`src/rtl/tilegame_pkg.sv`:
```
// tilegame_pkg
//   Shared definitions for the tile-game slice: board size, tile index width,
//   clock rate and debounce period, plus the game-mode and in-game state codes
//   used by the game FSM.
package tilegame_pkg;

    localparam int N_TILES       = 10;
    localparam int TILE_IDX_W    = 4;
    localparam int CLK_HZ        = 50_000_000;
    localparam int DEBOUNCE_20MS = CLK_HZ / 50;

    // Top-level game mode
    typedef enum logic [1:0] {
        MODE_IDLE = 2'd0,
        MODE_PLAY = 2'd1,
        MODE_WIN  = 2'd2,
        MODE_QUIT = 2'd3
    } game_mode_e;

    // In-game turn state
    typedef enum logic [1:0] {
        PLAY_WAIT_FIRST  = 2'd0,
        PLAY_WAIT_SECOND = 2'd1,
        PLAY_SHOW        = 2'd2,
        PLAY_CHECK       = 2'd3
    } play_state_e;

endpackage

```
`src/rtl/tile_select_encoder_sel_fifo.sv`:
```
// sel_fifo
//   Small power-of-two FIFO whose head is held in output registers, so the
//   valid/data outputs never depend combinationally on the consumer's ready.
// Ports
//   clk        in   1      clock
//   rst        in   1      asynchronous reset, active-high
//   flush      in   1      synchronous flush; a coincident push is discarded
//   push       in   1      write request
//   push_data  in   WIDTH  write data
//   ready      in   1      consumer ready; pop happens on valid & ready
//   valid      out  1      head entry available
//   head_data  out  WIDTH  head entry, held while valid & !ready
//   ovf        out  1      1-cycle pulse: push dropped because buffer full
module sel_fifo #(
    parameter int DEPTH = 2,
    parameter int WIDTH = 4
) (
    input  logic             clk,
    input  logic             rst,
    input  logic             flush,
    input  logic             push,
    input  logic [WIDTH-1:0] push_data,
    input  logic             ready,
    output logic             valid,
    output logic [WIDTH-1:0] head_data,
    output logic             ovf
);

    localparam int AW = $clog2(DEPTH);
    localparam int CW = AW + 1;

    logic [WIDTH-1:0] mem_r [DEPTH];
    logic [AW-1:0]    rd_ptr_r;
    logic [AW-1:0]    wr_ptr_r;
    logic [AW-1:0]    rd_ptr_s;
    logic [CW-1:0]    count_r;
    logic [CW-1:0]    count_s;
    logic             valid_r;
    logic             ovf_r;
    logic [WIDTH-1:0] head_r;
    logic [WIDTH-1:0] head_s;
    logic             valid_s;
    logic             full_s;
    logic             pop_s;
    logic             wr_s;
    logic             ovf_s;

    // Next occupancy, pointers and head value; when full, a pop frees the slot a push takes
    always_comb begin
        full_s   = (count_r == CW'(DEPTH));
        pop_s    = valid_r & ready & ~flush;
        wr_s     = push & ~flush & (~full_s | pop_s);
        ovf_s    = push & ~flush & full_s & ~pop_s;
        rd_ptr_s = pop_s ? (rd_ptr_r + AW'(1)) : rd_ptr_r;
        count_s  = count_r;
        head_s   = {WIDTH{1'b0}};
        if (flush) begin
            count_s = {CW{1'b0}};
        end else begin
            count_s = count_r + CW'(wr_s) - CW'(pop_s);
        end
        valid_s = (count_s != {CW{1'b0}});
        // The new head may be the entry being written this very cycle
        if (!valid_s) begin
            head_s = {WIDTH{1'b0}};
        end else if (wr_s && (wr_ptr_r == rd_ptr_s)) begin
            head_s = push_data;
        end else begin
            head_s = mem_r[rd_ptr_s];
        end
    end

    // Storage, pointers and registered head/status outputs
    always_ff @(posedge clk or posedge rst) begin
        if (rst) begin
            for (int i = 0; i < DEPTH; i++) begin
                mem_r[i] <= {WIDTH{1'b0}};
            end
            rd_ptr_r <= {AW{1'b0}};
            wr_ptr_r <= {AW{1'b0}};
            count_r  <= {CW{1'b0}};
            valid_r  <= 1'b0;
            head_r   <= {WIDTH{1'b0}};
            ovf_r    <= 1'b0;
        end else begin
            if (flush) begin
                rd_ptr_r <= {AW{1'b0}};
                wr_ptr_r <= {AW{1'b0}};
            end else begin
                rd_ptr_r <= rd_ptr_s;
                if (wr_s) begin
                    mem_r[wr_ptr_r] <= push_data;
                    wr_ptr_r        <= wr_ptr_r + AW'(1);
                end else begin
                    wr_ptr_r <= wr_ptr_r;
                end
            end
            count_r <= count_s;
            valid_r <= valid_s;
            head_r  <= head_s;
            ovf_r   <= ovf_s;
        end
    end

    assign valid     = valid_r;
    assign head_data = head_r;
    assign ovf       = ovf_r;

endmodule

```
`src/rtl/tile_select_encoder.sv`:
```
// tile_select_encoder
//   Producer side of the player tile-select channel. Synchronises and
//   debounces the slide switches, detects single 0->1 flips on unlocked tiles,
//   encodes each accepted flip to a tile index and queues it on a
//   valid/ready channel towards the game FSM.
// Ports
//   CLOCK_50     in   1      system clock
//   resetn       in   1      asynchronous reset, active-high (asserted = 1)
//   sw_raw       in   N_SW   raw switch inputs, asynchronous
//   tile_locked  in   N_SW   1 = tile already matched, flips ignored
//   clear        in   1      synchronous flush of buffered events
//   sel_ready    in   1      consumer ready
//   sel_valid    out  1      event available
//   sel_idx      out  4      tile index of head event
//   sw_stable    out  N_SW   debounced switch levels
//   sel_err      out  1      1-cycle pulse: several flips in one tick, all dropped
//   sel_ovf      out  1      1-cycle pulse: event dropped, buffer full
module tile_select_encoder
    import tilegame_pkg::*;
#(
    parameter int N_SW            = N_TILES,
    parameter int DEBOUNCE_CYCLES = DEBOUNCE_20MS,
    parameter int FIFO_DEPTH      = 2
) (
    input  logic                  CLOCK_50,
    input  logic                  resetn,
    input  logic [N_SW-1:0]       sw_raw,
    input  logic [N_SW-1:0]       tile_locked,
    input  logic                  clear,
    input  logic                  sel_ready,
    output logic                  sel_valid,
    output logic [TILE_IDX_W-1:0] sel_idx,
    output logic [N_SW-1:0]       sw_stable,
    output logic                  sel_err,
    output logic                  sel_ovf
);

    localparam int CNT_W = $clog2(DEBOUNCE_CYCLES);
    localparam int PC_W  = $clog2(N_SW + 1);

    function automatic logic [PC_W-1:0] popcount(input logic [N_SW-1:0] v);
        logic [PC_W-1:0] c;
        c = {PC_W{1'b0}};
        for (int i = 0; i < N_SW; i++) begin
            c = c + PC_W'(v[i]);
        end
        return c;
    endfunction

    // Only meaningful for a one-hot argument
    function automatic logic [TILE_IDX_W-1:0] onehot_to_idx(input logic [N_SW-1:0] v);
        logic [TILE_IDX_W-1:0] idx;
        idx = {TILE_IDX_W{1'b0}};
        for (int i = 0; i < N_SW; i++) begin
            idx = idx | (v[i] ? TILE_IDX_W'(i) : {TILE_IDX_W{1'b0}});
        end
        return idx;
    endfunction

    logic [N_SW-1:0]       sync1_r;
    logic [N_SW-1:0]       sync2_r;
    logic [N_SW-1:0]       sample_r;
    logic [N_SW-1:0]       stable_r;
    logic [N_SW-1:0]       stable_prev_r;
    logic [N_SW-1:0]       rise_r;
    logic [N_SW-1:0]       agree_s;
    logic [N_SW-1:0]       stable_s;
    logic [CNT_W-1:0]      cnt_r;
    logic                  tick_s;
    logic [PC_W-1:0]       rise_cnt_s;
    logic                  push_s;
    logic                  err_s;
    logic [TILE_IDX_W-1:0] push_idx_s;
    logic                  sel_err_r;

    // Sample tick, debounce update rule and flip classification
    always_comb begin
        tick_s     = (cnt_r == CNT_W'(DEBOUNCE_CYCLES - 1));
        // A bit is accepted only when two consecutive tick samples agree
        agree_s    = ~(sync2_r ^ sample_r);
        stable_s   = (sample_r & agree_s) | (stable_r & ~agree_s);
        rise_cnt_s = popcount(rise_r);
        push_s     = (rise_cnt_s == PC_W'(1));
        err_s      = (rise_cnt_s > PC_W'(1));
        push_idx_s = onehot_to_idx(rise_r);
    end

    // Two-flop synchroniser, tick counter, debounce and edge registers
    always_ff @(posedge CLOCK_50 or posedge resetn) begin
        if (resetn) begin
            sync1_r       <= {N_SW{1'b0}};
            sync2_r       <= {N_SW{1'b0}};
            cnt_r         <= {CNT_W{1'b0}};
            sample_r      <= {N_SW{1'b0}};
            stable_r      <= {N_SW{1'b0}};
            stable_prev_r <= {N_SW{1'b0}};
            rise_r        <= {N_SW{1'b0}};
            sel_err_r     <= 1'b0;
        end else begin
            sync1_r <= sw_raw;
            sync2_r <= sync1_r;
            if (tick_s) begin
                cnt_r    <= {CNT_W{1'b0}};
                sample_r <= sync2_r;
                stable_r <= stable_s;
            end else begin
                cnt_r    <= cnt_r + CNT_W'(1);
                sample_r <= sample_r;
                stable_r <= stable_r;
            end
            // stable_prev_r lags stable_r by one cycle, so a rise shows for exactly one cycle
            stable_prev_r <= stable_r;
            rise_r        <= stable_r & ~stable_prev_r & ~tile_locked;
            sel_err_r     <= err_s;
        end
    end

    sel_fifo #(
        .DEPTH (FIFO_DEPTH),
        .WIDTH (TILE_IDX_W)
    ) u_sel_fifo (
        .clk       (CLOCK_50),
        .rst       (resetn),
        .flush     (clear),
        .push      (push_s),
        .push_data (push_idx_s),
        .ready     (sel_ready),
        .valid     (sel_valid),
        .head_data (sel_idx),
        .ovf       (sel_ovf)
    );

    assign sw_stable = stable_r;
    assign sel_err   = sel_err_r;

endmodule
```
`config.mk`:
```
export PLATFORM = ihp-sg13g2
export DESIGN_NAME = tile_select_encoder
export DESIGN_NICKNAME = d
export VERILOG_FILES = /design/src/rtl/tilegame_pkg.sv /design/src/rtl/tile_select_encoder_sel_fifo.sv /design/src/rtl/tile_select_encoder.sv
export SDC_FILE = /design/constraint.sdc
export NUM_CORES = 1
export LEC_CHECK = 0
export BUFFER_PORTS_ARGS = -buffer_cell sg13g2_buf_2
export CAP_MARGIN = 10
export CELL_PAD_IN_SITES_DETAIL_PLACEMENT = 0
export CELL_PAD_IN_SITES_GLOBAL_PLACEMENT = 1
export CORE_ASPECT_RATIO = 1.5
export CORE_UTILIZATION = 43
export DETAILED_ROUTE_END_ITERATION = 16
export GPL_TIMING_DRIVEN = 1
export PLACE_DENSITY = 0.78
export SYNTH_ARGS = -nofsm -noshare
export SYNTH_HDL_FRONTEND = slang
export SYNTH_SLANG_ARGS = --single-unit
```
`constraint.sdc`:
```
create_clock -name CLOCK_50 -period 2.2 [get_ports CLOCK_50]
set_input_delay 0.44 -clock CLOCK_50 [delete_from_list [all_inputs] [get_ports CLOCK_50]]
set_output_delay 0.44 -clock CLOCK_50 [all_outputs]
set_load 0.02 [all_outputs]
```
==> results.json <==
{
  "outcome": "complete, but fails checks",
  "failing_checks": "max-fanout violations",
  "worst_r2r_startpoint": "rise_r[7]",
  "power.ir.vdd_worst_uv": 5910,
  "critPathMaxStageDelay_ns": 0.42,
  "timing.setup.tns_ns": 0,
  "crit_end": "u_sel_fifo.head_data[2]",
  "initial_utilization": 0.440,
  "largest_net_degree_at_the_start_of_global_routing": 17,
  "arrival_ns": 2.08,
  "tritoncts": "built",
  "design.core.area_mm2": 0.0170,
  "register_area_share_after_synthesis": 0.649,
  "synth_cells": 360,
  "final_net_count": 460,
  "dr_wl_metal4_um": 42,
  "worst_skew_pair.late_latency_ns": 0.30,
  "post_route_cells_drive_above_1_share": 0.141,
  "critical_path_required_ns": 2.37,
  "grt-ovfl-total": 0,
  "hold_path_depth": 0,
  "critical_path_peak_fanout": 8,
  "maxCapViolCount": 0,
  "yosysMostFrequentCell": "sg13g2_dfrbpq_1",
  "simple_gate_share_of_the_synthesized_area": 0.148,
  "regToRegEndpoint": "u_sel_fifo.head_data[2]",
  "worst_setup_skew_after_layout_ns": 0.00897,
  "power.sequential.fraction": 0.591,
  "max_freq_ghz": 0.524,
  "final_min_period_over_clock_period": 0.867,
  "r2r_cells": 8,
  "initialDrtViolationCount": 142,
  "floorplan.rows": 42,
  "cell_types_with_the_largest_area_share_after_synthesis": "sg13g2_dfrbpq_1 (65%), sg13g2_mux2_1 (4.4%), sg13g2_o21ai_1 (4.4%), sg13g2_xnor2_1 (3.9%), sg13g2_nand2_1 (2.9%)",
  "avgViaCountPerCell": 6.11,
  "synth_top_cell_by_area": "sg13g2_dfrbpq_1",
  "power.density_mw_per_mm2": 470,
  "path_class": "register to register",
  "first_global_vias": 2853,
  "drt_drc_violations_left": 0,
  "yosys-mux-area-fraction": 0.0437,
  "power_frac_comb": 0.012,
  "cts_buffer_depth": 2,
  "cts-buffers-inserted": 17,
  "clk_transition_reported_paths_ns": 0.03,
  "fanout_violations": 1,
  "tapcell.inserted": 0,
  "worstPathCellList": "xnor2_1, xnor2_1, xor2_1, a221oi_1, buf_1, buf_1, a21o_1, a21oi_1",
  "place.port_buffers": 40,
  "wirelength_metal2_um": 6770,
  "antenna_found_initial": 0,
  "die_width_um": 143,
  "final_design_area_no_fill_mm2": 0.00877,
  "power_switching_uw": 570,
  "syn_to_final_growth_pct": 17.5,
  "worst_slew_pin_slew_ns": 0.460,
  "die-area_mm2": 0.0280,
  "cp-end-kind": "register",
  "clock_power_share": 0.397,
  "post-synth-top-area-fraction": 0.649,
  "drt_wl_total_um": 11100,
  "postRouteAntennaNets": 0,
  "routability_congestion_estimate": 0.473,
  "swShare": 0.138,
  "report.final.slew_viol_count": 0,
  "crit_path_top_delay_cell": "sg13g2_a221oi_1",
  "ctsHoldBuffers": 0,
  "synth_xor_area_frac": 0.0505,
  "wire_length_of_the_first_global_routing_pass_um": 18000,
  "synth_compound_area_frac": 0.0748,
  "synth_seq_cells": 99,
  "synth.cells.most_frequent": "sg13g2_dfrbpq_1 (99), sg13g2_o21ai_1 (36), sg13g2_inv_1 (31)",
  "die_height_um": 196,
  "post_detailed_placement_half_perimeter_wirelength_um": 8290,
  "p_leak_uw": 0.568,
  "setup-violations-final": 0,
  "hold_removal_path_class": "register to register",
  "clockRootBuffer": "sg13g2_buf_8",
  "io_pins": 41,
  "diodes": 0,
  "period_needed_ns": 1.91,
  "synth_comb_area_leader": "simple AND/OR/NAND/NOR gates",
  "synth_ff_type": "sg13g2_dfrbpq_1",
  "post_synth.cell_area_avg_um2": 20.7,
  "place_area_mm2": 0.00795,
  "final.fill_count": 930,
  "final_core_utilization": 0.516,
  "detail_route.wl_per_cell_um": 24.8,
  "syn-cell-area_mm2": 0.00747,
  "mappedNetlistNets": 384,
  "syn_warnings": 1,
  "metal3RoutedLength_um": 4270,
  "global_route.usage.total": 0.0570,
  "cts-htree-levels": 4,
  "synth_cell_types": 27,
  "cts_repair_resize_count": 0,
  "rsz0062_at_grt": "false",
  "setup.worst_path.start": "rise_r[7]",
  "drt_pre_antenna_iters": 4,
  "tritoncts_num_sinks": 99,
  "cell_internal_pwr_uw": 3560,
  "routed-via-count": 2729,
  "regToRegSetupSlack_ns": 0.29,
  "max_slew_margin": 0.817,
  "worstSetupStartpointType": "register",
  "setup_fix_bufs_post_cts": 0,
  "hold_viol": 0
}
## power groups by stage
stage               combinational, µW  clock, µW  sequential, µW
floorplan                        23.6          0            2460
global placement                 51.1          0            2460
detailed placement               52.0          0            2460
CTS                              52.4       1670            2440
global route                     57.1       1740            2440
finish                           51.0       1640            2440
## layer usage
metal   global-route usage  part of all wire
Metal3              0.0831              0.39
Metal2               0.151              0.61
Metal4                   0            0.0038
Metal5                   0                 0
## worst min path at each step
stage          startpoint          to  slack, ns
2_1_floorplan  sync1_r[0]  sync2_r[0]       0.18
4_1_cts        sync1_r[4]  sync2_r[4]       0.19
3_5_place_dp   sync1_r[0]  sync2_r[0]       0.18
5_1_grt        sync1_r[4]  sync2_r[4]       0.18
6_report       sync1_r[4]  sync2_r[4]       0.19
3_3_place_gp   sync1_r[4]  sync2_r[4]       0.18
## layout by cell type (no fill, tap or decap), types with 13 or more instances in the layout
| master | count |
|---|---|
| sg13g2_buf_1 | 25 |
| sg13g2_buf_16 | 16 |
| sg13g2_buf_2 | 42 |
| sg13g2_dfrbpq_1 | 99 |
| sg13g2_inv_1 | 43 |
| sg13g2_mux2_1 | 18 |
| sg13g2_nand2_1 | 30 |
| sg13g2_nor2_1 | 13 |
| sg13g2_nor3_1 | 19 |
| sg13g2_o21ai_1 | 36 |
| sg13g2_xnor2_1 | 20 |
## worst max-delay path: cells and delay by family, from the launching register on
family                    cells  cell delay (ns)
xor gates and xnor gates      3             0.55
buffers and inverters         2             0.35
DFF                           1             0.23
AOI/OAI and AO/OA             3             0.65
## cell type report
type | count | area [µm²] | area share
clock inverters | 13 | 70.8 | 0.00806
clock buffers | 17 | 749 | 0.0854
repair buffers | 67 | 562 | 0.0641
inverters | 31 | 171 | 0.0194
multi-input cells | 220 | 2370 | 0.270
flip-flops and latches | 99 | 4850 | 0.553
## sequential cells by signal, indices dropped and copies added, names as in the netlist, 2 cells and up
name and cells:
cnt_r 20, rise_r 10, sample_r 10, stable_prev_r 10
sw_stable 10, sync1_r 10, sync2_r 10, u_sel_fifo.mem_r 8
u_sel_fifo.head_data 4, u_sel_fifo.count_r 2
## through the flow
step,cells,hold WS (ns),total power [µW],setup WS [ns]
6_report,447,0.189,4130,0.292
5_1_grt,447,0.178,4240,0.127
4_1_cts,447,0.186,4160,0.326
3_5_place_dp,417,0.184,2510,0.318
3_3_place_gp,417,0.184,2510,0.410
2_1_floorplan,360,0.184,2480,0.687
## cells by family after synthesis
kind of cell           count (synthesis)
AND/OR/NAND/NOR                      118
flip-flops                            99
AO/OA/AOI/OAI                         58
buffers and inverters                 41
XOR/XNOR                              26
multiplexers                          18
Power figures use the tool's default switching activity.
